--- config.mk ---
export PLATFORM = ihp-sg13g2
export DESIGN_NAME = i_serdes_word_aligner
export DESIGN_NICKNAME = d
export VERILOG_FILES = /design/src/rtl/i_serdes_word_aligner.sv
export SDC_FILE = /design/constraint.sdc
export NUM_CORES = 1
export LEC_CHECK = 0
export BUFFER_PORTS_ARGS = -buffer_cell sg13g2_buf_2
export CORE_UTILIZATION = 45
export CTS_BUF_LIST = sg13g2_buf_4 sg13g2_buf_8
export CTS_CLUSTER_DIAMETER = 60
export DETAILED_ROUTE_END_ITERATION = 8
export PLACE_DENSITY = 0.67
export SLEW_MARGIN = 20
export SYNTH_ARGS = -nofsm -noshare
export SYNTH_HDL_FRONTEND = slang
export SYNTH_SLANG_ARGS = --single-unit
--- constraint.sdc ---
create_clock -name PLL_CLK -period 1 [get_ports PLL_CLK]
set_input_delay 0.15 -clock PLL_CLK [delete_from_list [all_inputs] [get_ports PLL_CLK]]
set_output_delay 0.15 -clock PLL_CLK [all_outputs]
set_load 0.05 [all_outputs]
--- src/rtl/i_serdes_word_aligner.sv ---
// Serial-to-parallel word aligner: deserializes D into WIDTH-bit words and
// bit-slips the word boundary until TRAIN_PATTERN repeats LOCK_COUNT times.
module i_serdes_word_aligner #(
  parameter int                WIDTH         = 4,
  parameter logic [WIDTH-1:0]  TRAIN_PATTERN = 4'b0011,
  parameter int                LOCK_COUNT    = 4
) (
  input  logic             PLL_CLK,
  input  logic             RST,
  input  logic             D,
  input  logic             D_EN,
  input  logic             ALIGN_EN,
  input  logic             RELOCK,
  output logic [WIDTH-1:0] Q,
  output logic             Q_VALID,
  output logic             LOCKED,
  output logic             ALIGN_ERR
);

  // state | meaning
  // HUNT  | searching for the pattern, slipping one bit per mismatch
  // CHECK | pattern seen, counting consecutive matches
  // LOCK  | aligned, no compares until RELOCK
  localparam logic [1:0] ST_HUNT  = 2'd0;
  localparam logic [1:0] ST_CHECK = 2'd1;
  localparam logic [1:0] ST_LOCK  = 2'd2;

  localparam int CW = $clog2(WIDTH);
  localparam int SW = $clog2(WIDTH + 1);
  localparam logic [CW-1:0] CNT_LAST   = CW'(WIDTH - 1);
  localparam logic [SW-1:0] SLIP_LAST  = SW'(WIDTH - 1);
  localparam logic [3:0]    MATCH_LAST = 4'(LOCK_COUNT - 1);

  logic [WIDTH-1:0] sr_q, sr_d;
  logic [CW-1:0]    cnt_q, cnt_d;
  logic             slip_pend_q, slip_pend_d;
  logic [SW-1:0]    slip_cnt_q, slip_cnt_d;
  logic [3:0]       match_cnt_q, match_cnt_d;
  logic [1:0]       state_q, state_d;
  logic [WIDTH-1:0] q_q, q_d;
  logic             q_valid_q, q_valid_d;
  logic             locked_q, locked_d;
  logic             align_err_q, align_err_d;

  logic [WIDTH-1:0] nw;
  logic             word_done;
  logic             is_match;

  assign nw        = {sr_q[WIDTH-2:0], D};
  assign word_done = D_EN && !slip_pend_q && (cnt_q == CNT_LAST);
  assign is_match  = (nw == TRAIN_PATTERN);

  always_comb begin
    sr_d        = sr_q;
    cnt_d       = cnt_q;
    slip_pend_d = slip_pend_q;
    slip_cnt_d  = slip_cnt_q;
    match_cnt_d = match_cnt_q;
    state_d     = state_q;
    q_d         = q_q;
    q_valid_d   = 1'b0;
    locked_d    = locked_q;
    align_err_d = 1'b0;

    // A pending slip swallows one bit into sr without advancing cnt.
    if (D_EN) begin
      sr_d = nw;
      if (slip_pend_q) begin
        slip_pend_d = 1'b0;
      end else if (cnt_q == CNT_LAST) begin
        cnt_d = '0;
      end else begin
        cnt_d = cnt_q + 1'b1;
      end
    end

    if (word_done) begin
      q_d       = nw;
      q_valid_d = 1'b1;
    end

    if (RELOCK) begin
      state_d     = ST_HUNT;
      locked_d    = 1'b0;
      match_cnt_d = '0;
      slip_cnt_d  = '0;
      slip_pend_d = 1'b0;
    end else if (word_done && ALIGN_EN) begin
      case (state_q)
        ST_HUNT: begin
          if (is_match) begin
            match_cnt_d = 4'd1;
            slip_cnt_d  = '0;
            if (LOCK_COUNT == 1) begin
              state_d  = ST_LOCK;
              locked_d = 1'b1;
            end else begin
              state_d = ST_CHECK;
            end
          end else begin
            slip_pend_d = 1'b1;
            if (slip_cnt_q == SLIP_LAST) begin
              align_err_d = 1'b1;
              slip_cnt_d  = '0;
            end else begin
              slip_cnt_d = slip_cnt_q + 1'b1;
            end
          end
        end
        ST_CHECK: begin
          if (is_match) begin
            match_cnt_d = match_cnt_q + 1'b1;
            if (match_cnt_q == MATCH_LAST) begin
              state_d  = ST_LOCK;
              locked_d = 1'b1;
            end
          end else begin
            state_d     = ST_HUNT;
            match_cnt_d = '0;
            slip_pend_d = 1'b1;
            slip_cnt_d  = SW'(1);
          end
        end
        default: ;
      endcase
    end
  end

  always_ff @(posedge PLL_CLK or negedge RST) begin
    if (!RST) begin
      sr_q        <= '0;
      cnt_q       <= '0;
      slip_pend_q <= 1'b0;
      slip_cnt_q  <= '0;
      match_cnt_q <= '0;
      state_q     <= ST_HUNT;
      q_q         <= '0;
      q_valid_q   <= 1'b0;
      locked_q    <= 1'b0;
      align_err_q <= 1'b0;
    end else begin
      sr_q        <= sr_d;
      cnt_q       <= cnt_d;
      slip_pend_q <= slip_pend_d;
      slip_cnt_q  <= slip_cnt_d;
      match_cnt_q <= match_cnt_d;
      state_q     <= state_d;
      q_q         <= q_d;
      q_valid_q   <= q_valid_d;
      locked_q    <= locked_d;
      align_err_q <= align_err_d;
    end
  end

  assign Q         = q_q;
  assign Q_VALID   = q_valid_q;
  assign LOCKED    = locked_q;
  assign ALIGN_ERR = align_err_q;

endmodule

==> flow_metrics.py, run 1 <==
metrics = {
    "synth": {
        "synthDominantCellAreaShare_pct": 58.0,
        "syn_inst": 100,
        "netlist_area_um2": 1860,
        "syn_nets": 106,
        "synth.avg_cell_area_um2": 18.6,
        "yosysUniqueCellTypes": 23,
        "synthTopCellsByArea": "dfrbpq_1 58%, mux2_1 6.8%, nor2_1 5.9%",
        "yosysSeqAreaShare_pct": 58.0,
        "synth-seq-cells": 22,
        "synth_warnings": 1,
        "ys.flop_type": "dfrbpq_1",
        "synth_top_area_cell": "dfrbpq_1",
    },
    "routing": {
        "final_antenna_net_count": 0,
        "drt_iter0_markers": 58,
        "post_drt_wl_per_cell_um": 21.1,
        "vias": 801,
        "first_pass_iters": 4,
        "routed_wl_mm": 2.91,
        "drc_errors": 0,
        "vias_per_cell": 5.80,
    },
    "sta": {
        "clock_skew_ns": 0.00890,
        "relSlewSlack_pct": 92.5,
        "timing.final.crit_share_pct": 100,
        "hold_viol_final": 0,
        "fin_worst_hold_slack_ns": 0.108,
        "fmaxAchievable_ghz": 0.995,
        "post-route-min-period_ns": 1.00,
        "setup_viol": 2,
        "setup_ws_ns": -0.00488,
        "rsz0062_at_grt": "yes",
        "tightestPinTransition_ns": 0.189,
        "slew_violations": 0,
        "drv_fanout": 0,
    },
    "worst_hold_path": {
        "hold_path.class": "in2reg",
    },
    "status": {
        "outcome": "finished with violations",
        "violations": "setup timing",
    },
    "cts": {
        "cts_buffers": 5,
        "htreeDepth": 2,
        "clock_latency_ns": 0.19,
        "cts_tree": "done",
        "cts_root_buf": "buf_4",
        "path_clk_slew_ns": 0.05,
        "cts_sinks": 22,
        "ctsLongestPathBuffers": 2,
    },
    "final_layout": {
        "antenna_cells": 0,
        "multi_input_area_um2": 742,
        "seq_area_um2": 1080,
        "drive_gt1_share_pct": 18.8,
        "fill_cells": 195,
        "nets": 144,
        "syn_to_final_growth_pct": 19.5,
    },
    "global_route": {
        "grt_usage_pct": 4.76,
        "antenna_found_initial": 0,
        "grt_max_degree": 9,
        "grt_pass1_vias": 862,
        "grt_pass1_wl_mm": 5.07,
        "overflow": 0,
    },
    "power": {
        "ir_drop_mv": 5.64,
        "powerDensity_nw_per_um2": 1060,
        "leakage_uw": 0.116,
        "power.total_uw": 2360,
    },
    "worst_setup_path": {
        "cp.required_ns": 1.07,
        "critical_path_arrival_ns": 1.08,
        "setup.worst_path.end_class": "flop",
        "startpoint_type": "flop",
        "r2r_setup_slack_ns": -0.005,
        "path_class": "reg2reg",
        "worst-path-max-fanout": 7,
    },
    "placed_design": {
        "port_buffers": 12,
        "place_congestion": 0.455,
        "hpwl_mm": 2.17,
    },
    "floorplan": {
        "core_um2": 3860,
        "pin_count": 13,
        "core.rowCount": 16,
        "nWellTaps": 0,
        "fp.dieH_um": 99.3,
        "die-area_um2": 9850,
        "start_util_pct": 48.1,
        "die-width_um": 99.3,
    },
    "flow_run": {
        "max_cap_viol_count": 0,
    },
}
==> final cells by class <==
type,count,area share (%)
clock buffers,5,3.27
clock inverters,2,0.490
inverters,4,0.980
multi-input cells,72,33.4
flip-flops and latches,22,48.5
repair buffers,33,13.3
==> metrics by stage <==
stage               cells  setup WS, ns  TNS [ns]  area [µm²]  utilization (%)
CTS                   135       0.00312         0        2180             56.4
global placement      128      -0.00301  -0.00301        2090             54.2
global route          138       -0.0776    -0.302        2220             57.5
finish                138      -0.00488  -0.00845        2220             57.5
detailed placement    128       -0.0541    -0.116        2090             54.2
floorplan             100        0.0246         0        1860                -
==> cell usage in the layout (no fill, tap or decap), types with 3 or more instances in the layout <==
cell type and count:
buf_4 7, buf_1 16, nor2_1 14, nand2b_1 8, inv_1 6, mux2_1 7, o21ai_1 6, nand2_1 6
nand3_1 4, buf_2 14, a22oi_1 3, a21oi_1 6, dfrbpq_1 22
==> path summary, 6_finish.rpt <==
| check | start | end | cells after the start |
|---|---|---|---|
| setup / recovery | slip_pend_q | state_q[1] | 6 |
| max in group asynchronous | RST | match_cnt_q[3] | 2 |
| hold / removal | RELOCK | match_cnt_q[2] | 2 |
| min in group asynchronous | RST | state_q[1] | 1 |
| hold reg to reg | slip_cnt_q[2] | ALIGN_ERR | 1 |
| setup reg to reg | slip_pend_q | state_q[1] | 6 |
==> metal layers <==
layer / vias up / track usage, % / wire, µm
Metal1: 439 / - / -
Metal2: 348 / 12.2 / 1570
Metal3: 14 / 7.44 / 1270
Metal4: 0 / 0 / 67
Metal5: - / 0 / 0
==> repair_timing <==
action	4_1_cts	5_1_grt
setup buffers	0	3
hold buffers	0	0
pin swaps	3	12
hold endpoints to repair	0	0
setup endpoints to repair	3	13
resized for setup	1	4
==> synthesized netlist by cell type (3+ instances only) <==
master,instances
a21oi_1,6
a22oi_1,3
dfrbpq_1,22
inv_1,4
mux2_1,7
nand2_1,6
nand2b_1,8
nand3_1,4
nor2_1,15
o21ai_1,6
==> kinds of logic after synthesis <==
logic type / Yosys count / share of synthesized area [%]
simple gates: 47 / 23.0
flops: 22 / 58.0
compound gates: 16 / 8.30
mux: 7 / 6.84
buf+inv: 6 / 2.34
xor+xnor: 2 / 1.56
==> power by group <==
group / switching, µW / internal, µW
combinational: 296 / 214
clock: 197 / 190
sequential: 50.8 / 1410
==> worst max-delay path: stages, from the launching register on <==
cell      delay [ns]
dfrbpq_1        0.18
nand3b_1        0.15
or3_2           0.25
buf_2           0.10
nor3_2          0.10
nor2_1          0.06
nor2_1          0.05
==> state kept, by name (all words and copies together) (netlist names) <==
signal	cells
cnt_q	2
ALIGN_ERR	1
sr_q	3
match_cnt_q	4
slip_cnt_q	3
state_q	2
Q	4
LOCKED	1
slip_pend_q	1
Q_VALID	1
Note: power is estimated with default switching activity, not from simulation.
==> run 2: changes to the inputs <==
--- a/config.mk
+++ b/config.mk
@@ -6,11 +6,14 @@
 export NUM_CORES = 1
 export LEC_CHECK = 0
 export BUFFER_PORTS_ARGS = -buffer_cell sg13g2_buf_2
-export CORE_UTILIZATION = 45
+export CELL_PAD_IN_SITES_DETAIL_PLACEMENT = 0
+export CELL_PAD_IN_SITES_GLOBAL_PLACEMENT = 1
+export CORE_UTILIZATION = 43
 export CTS_BUF_LIST = sg13g2_buf_4 sg13g2_buf_8
 export CTS_CLUSTER_DIAMETER = 60
+export CTS_CLUSTER_SIZE = 6
 export DETAILED_ROUTE_END_ITERATION = 8
-export PLACE_DENSITY = 0.67
+export PLACE_DENSITY = 0.76
 export SLEW_MARGIN = 20
 export SYNTH_ARGS = -nofsm -noshare
 export SYNTH_HDL_FRONTEND = slang
==> constraint.sdc (replaced) <==
create_clock -name PLL_CLK -period 0.9 [get_ports PLL_CLK]
set_input_delay 0.135 -clock PLL_CLK [delete_from_list [all_inputs] [get_ports PLL_CLK]]
set_output_delay 0.135 -clock PLL_CLK [all_outputs]
set_load 0.05 [all_outputs]
==> run 2 against run 1 <==
Worst setup slack lost 0.088 ns. Register-to-register slack worse by 0.09 ns. Non-clock buffer count rose by 13. Combinational power is 26% higher. Critical endpoint is now match_cnt_q[2]. Core utilization fell by 2.0 points. Maximum frequency grew 1.2%. The run still ends with setup timing unresolved. Largest power group unchanged. Worst hold slack better by 0.0032 ns.
==> flow_metrics.py, run 2 (same netlist as run 1, synthesis figures left out) <==
metrics = {
    "status": {
        "outcome": "finished with violations",
        "violations": "setup timing",
    },
    "sta": {
        "slew_violations": 0,
        "tightestPinTransition_ns": 0.180,
        "fmaxAchievable_ghz": 1.01,
        "setup_ws_ns": -0.0931,
        "rsz0062_at_grt": "yes",
        "timing.final.crit_share_pct": 110,
        "drv_fanout": 0,
        "setup_viol": 14,
        "relSlewSlack_pct": 92.8,
        "hold_viol_final": 0,
        "fin_worst_hold_slack_ns": 0.111,
        "post-route-min-period_ns": 0.993,
        "clock_skew_ns": 0.00453,
    },
    "worst_hold_path": {
        "hold_path.class": "in2reg",
    },
    "final_layout": {
        "nets": 157,
        "syn_to_final_growth_pct": 25.3,
        "drive_gt1_share_pct": 19.2,
        "seq_area_um2": 1080,
        "multi_input_area_um2": 748,
        "layout_common_cells": "27 x buf_1, 22 x dfrbpq_1, 17 x buf_2",
        "final_common_cell": "buf_1",
        "instances_no_fill": 151,
        "fill_cells": 239,
        "antenna_cells": 0,
    },
    "floorplan": {
        "die-width_um": 101,
        "core.rowCount": 17,
        "core_um2": 4190,
        "die-area_um2": 10100,
        "pin_count": 13,
        "start_util_pct": 44.3,
        "nWellTaps": 0,
        "fp.dieH_um": 101,
    },
    "flow_run": {
        "max_cap_viol_count": 0,
    },
    "global_route": {
        "grt_pass1_vias": 921,
        "antenna_found_initial": 0,
        "grt_max_degree": 9,
        "grt_usage_pct": 4.91,
        "grt_pass1_wl_mm": 5.27,
        "overflow": 0,
    },
    "worst_setup_path": {
        "setup.worst_path.end_class": "flop",
        "worst-path-max-fanout": 6,
        "startpoint_type": "flop",
        "critical_path_arrival_ns": 1.06,
        "path_class": "reg2reg",
        "cp.required_ns": 0.96,
    },
    "routing": {
        "routed_wl_mm": 3.08,
        "final_antenna_net_count": 0,
        "post_drt_wl_per_cell_um": 20.4,
        "first_pass_iters": 4,
        "vias": 835,
        "drc_errors": 0,
        "vias_per_cell": 5.53,
        "drt_iter0_markers": 38,
    },
    "power": {
        "powerDensity_nw_per_um2": 1160,
        "ir_drop_mv": 4.68,
        "leakage_uw": 0.128,
        "power.total_uw": 2690,
    },
    "cts": {
        "cts_buffers": 5,
        "cts_root_buf": "buf_4",
        "htreeDepth": 2,
        "clock_latency_ns": 0.19,
        "path_clk_slew_ns": 0.05,
        "cts_tree": "done",
        "ctsLongestPathBuffers": 2,
        "cts_sinks": 22,
    },
    "placed_design": {
        "hpwl_mm": 2.31,
        "port_buffers": 12,
        "place_congestion": 0.472,
        "placedCellCount": 139,
    },
}
==> run 2: cell types whose count changed in the layout (fill, tap and decap cells not counted) <==
cell     before  now
a21oi_2       0    1
buf_4         7    5
buf_1        16   27
a21oi_1       6    5
buf_8         1    2
buf_2        14   17
==> run 2: critical path, cell delays in order (launching register included) <==
cell and delay (ns):
dfrbpq_1 0.18, nand3b_1 0.13, buf_2 0.11, nor3_2 0.10, buf_8 0.11, and3_1 0.11
o21ai_1 0.06, a21oi_1 0.07
==> run 2: repair_timing <==
item                       4_1_cts  5_1_grt
hold buffers                     0        0
gates resized for setup          0        8
pin swaps                        9        4
setup endpoints to repair       14       16
setup buffers                    3        4
==> run 2: stage by stage <==
stage | util, % | worst slack [ns] | setup TNS [ns] | cell area, µm²
CTS | 54.4 | -0.0741 | -0.557 | 2280
detailed placement | 51.9 | -0.104 | -0.528 | 2180
floorplan | - | -0.0541 | -0.186 | 1860
finish | 55.5 | -0.0931 | -0.786 | 2330
global route | 55.5 | -0.157 | -1.87 | 2330
global placement | 51.9 | -0.0643 | -0.268 | 2180
==> run 2: final cells by class <==
type / instances / area share [%]
Multi-Input combinational cell: 72 / 32.1
Clock buffer: 5 / 3.12
Sequential cell: 22 / 46.3
Inverter: 4 / 0.935
Clock inverter: 2 / 0.468
Timing Repair Buffer: 46 / 17.1
==> run 2: path summary, 6_finish.rpt <==
check                               from              to  slack, ns  depth (start not counted)
max                          slip_pend_q  match_cnt_q[2]      -0.09                          7
min                               RELOCK      state_q[0]       0.11                          2
max reg2reg                  slip_pend_q  match_cnt_q[2]      -0.09                          7
min reg2reg                slip_cnt_q[2]       ALIGN_ERR       0.26                          1
max in group asynchronous            RST         sr_q[2]       0.48                          2
min in group asynchronous            RST  match_cnt_q[3]       0.19                          1
==> run 2: per-layer routing <==
metal   up-vias  share of wire, %  global-route usage [%]  routed length [µm]
Metal3        4                45                    7.85                1380
Metal1      465                 -                       -                   -
Metal4        0              0.23                       0                   7
Metal2      366                55                    12.4                1700
Metal5        -                 0                       0                   0
==> run 2: power by group <==
| part | switching [µW] | internal (µW) |
|---|---|---|
| combinational | 358 | 286 |
| sequential | 54.9 | 1560 |
| clock | 218 | 211 |
| total | 630 | 2060 |
==> run 3: changes to the inputs <==
--- a/config.mk
+++ b/config.mk
@@ -8,12 +8,13 @@
 export BUFFER_PORTS_ARGS = -buffer_cell sg13g2_buf_2
 export CELL_PAD_IN_SITES_DETAIL_PLACEMENT = 0
 export CELL_PAD_IN_SITES_GLOBAL_PLACEMENT = 1
-export CORE_UTILIZATION = 43
+export CORE_MARGIN = 20
+export CORE_UTILIZATION = 30
 export CTS_BUF_LIST = sg13g2_buf_4 sg13g2_buf_8
 export CTS_CLUSTER_DIAMETER = 60
 export CTS_CLUSTER_SIZE = 6
 export DETAILED_ROUTE_END_ITERATION = 8
-export PLACE_DENSITY = 0.76
+export PLACE_DENSITY = 0.56
 export SLEW_MARGIN = 20
 export SYNTH_ARGS = -nofsm -noshare
 export SYNTH_HDL_FRONTEND = slang
==> run 3 against run 2 <==
The flow still finishes with violations (setup timing). Global-route usage is 1.4 points lower. Count of clock-buffer cells in the layout stayed put. Final cell count is 2.0% lower. Sequential power hardly changed. Critical endpoint is now Q[3].
==> flow_metrics.py, run 3 (same netlist as run 1, synthesis figures left out) <==
metrics = {
    "sta": {
        "rsz0062_at_grt": "yes",
        "fmaxAchievable_ghz": 1.01,
        "drv_fanout": 0,
        "relSlewSlack_pct": 90.9,
        "post-route-min-period_ns": 0.991,
        "timing.final.crit_share_pct": 110,
        "hold_viol_final": 0,
        "setup_viol": 14,
        "setup_ws_ns": -0.0911,
        "slew_violations": 0,
        "clock_skew_ns": 0.00532,
        "tightestPinTransition_ns": 0.227,
        "setup_tns_ns": -0.858,
    },
    "flow_run": {
        "max_cap_viol_count": 0,
    },
    "final_layout": {
        "final_common_cell": "buf_1",
        "layout_common_cells": "23 x buf_1, 22 x dfrbpq_1, 17 x buf_2",
        "final_area_um2": 2340,
        "nets": 154,
        "final_util_pct": 39.5,
        "syn_to_final_growth_pct": 25.8,
        "drive_gt1_share_pct": 22.3,
        "fill_cells": 392,
        "instances_no_fill": 148,
        "antenna_cells": 0,
    },
    "placed_design": {
        "placedCellCount": 137,
        "place_congestion": 0.464,
        "port_buffers": 12,
        "dpl_cell_area_um2": 2170,
        "hpwl_mm": 2.50,
    },
    "worst_setup_path": {
        "startpoint_type": "flop",
        "worst-path-max-fanout": 5,
        "cp.required_ns": 0.97,
        "critical_path_arrival_ns": 1.06,
        "setup.worst_path.end_class": "flop",
        "reg2regPathDepth": 7,
        "path_class": "reg2reg",
    },
    "floorplan": {
        "start_util_pct": 31.4,
        "pin_count": 13,
        "core.rowCount": 20,
        "core_um2": 5910,
        "die-width_um": 119,
        "nWellTaps": 0,
        "die-area_um2": 14100,
        "fp.dieH_um": 119,
    },
    "routing": {
        "drc_errors": 0,
        "post_drt_wl_per_cell_um": 22.3,
        "vias_per_cell": 5.60,
        "routed_wl_mm": 3.30,
        "final_antenna_net_count": 0,
        "first_pass_iters": 4,
        "drt_iter0_markers": 27,
        "vias": 829,
    },
    "global_route": {
        "overflow": 0,
        "grt_max_degree": 9,
        "grt_pass1_wl_mm": 5.36,
        "grt_usage_pct": 3.50,
        "grt_pass1_vias": 886,
        "antenna_found_initial": 0,
    },
    "cts": {
        "cts_buffers": 5,
        "path_clk_slew_ns": 0.05,
        "ctsHoldBuffers": 0,
        "clock_latency_ns": 0.19,
        "cts_root_buf": "buf_4",
        "ctsLongestPathBuffers": 2,
        "cts_tree": "done",
        "htreeDepth": 2,
        "cts_sinks": 22,
    },
    "power": {
        "power.total_uw": 2680,
        "p_comb_share_pct": 23.4,
        "swShare_pct": 23.5,
        "ir_drop_mv": 6.61,
        "p_int_uw": 2050,
        "powerDensity_nw_per_um2": 1150,
        "clkPwrFrac_pct": 16.1,
        "leakage_uw": 0.230,
        "seqPwrFrac_pct": 60.5,
        "power.switching_uw": 629,
    },
    "worst_hold_path": {
        "hold_path.class": "in2reg",
        "hold_depth": 2,
    },
    "status": {
        "outcome": "finished with violations",
        "violations": "setup timing",
    },
}
-- run 3: cell count changes in the layout (fill, tap and decap cells not counted), sizes merged --
cell / delta
buf: -3
-- run 3: cell type report --
| cell class | instances | area (µm²) | share of cell area (%) |
|---|---|---|---|
| repair buffers | 43 | 383 | 16.4 |
| clock buffers | 5 | 72.6 | 3.11 |
| multi-input cells | 72 | 771 | 33.0 |
| inverters | 4 | 21.8 | 0.932 |
| clock inverters | 2 | 10.9 | 0.466 |
| flip-flops and latches | 22 | 1080 | 46.1 |
-- run 3: worst max-delay path, stage by stage (launching register included) --
cell	delay [ns]
dfrbpq_1	0.18
nand3b_1	0.12
buf_2	0.11
buf_1	0.07
buf_2	0.08
nor2_2	0.07
buf_8	0.09
mux2_1	0.16
-- run 3: power groups by stage --
stage | registers, µW | clock network (µW) | logic, µW
after floorplan | 1800 | 0 | 195
after global placement | 1630 | 0 | 573
after detailed placement | 1640 | 0 | 575
after CTS | 1620 | 443 | 598
after global routing | 1630 | 474 | 669
final | 1620 | 432 | 627
-- run 3: stage by stage --
step,worst slack (ns),hold slack [ns]
2_1_floorplan,-0.0541,0.232
3_3_place_gp,-0.0821,0.258
3_5_place_dp,-0.118,0.278
4_1_cts,-0.0887,0.107
5_1_grt,-0.163,0.111
6_report,-0.0911,0.118
-- run 3: path summary, 6_finish.rpt --
path	start	to	slack, ns
min reg2reg	slip_cnt_q[2]	ALIGN_ERR	0.29
max	slip_pend_q	Q[3]	-0.09
max reg2reg	slip_pend_q	Q[3]	-0.09
min	RELOCK	slip_cnt_q[1]	0.12
max in group asynchronous	RST	state_q[0]	0.45
min in group asynchronous	RST	slip_cnt_q[0]	0.15
-- run 3: timing repair --
action | CTS | global route
setup buffers | 3 | 1
pin swaps | 8 | 10
setup endpoints to repair | 15 | 16
resized for setup | 5 | 7
-- run 3: metal layers --
| metal | up-vias | GRT usage (%) | wire length (µm) | share of wire (%) |
|---|---|---|---|---|
| Metal2 | 347 | 9.64 | 1910 | 58 |
| Metal4 | 0 | 0 | 86 | 2.6 |
| Metal3 | 19 | 4.97 | 1300 | 40 |
| Metal5 | - | 0 | 0 | 0 |
| Metal1 | 463 | - | - | - |
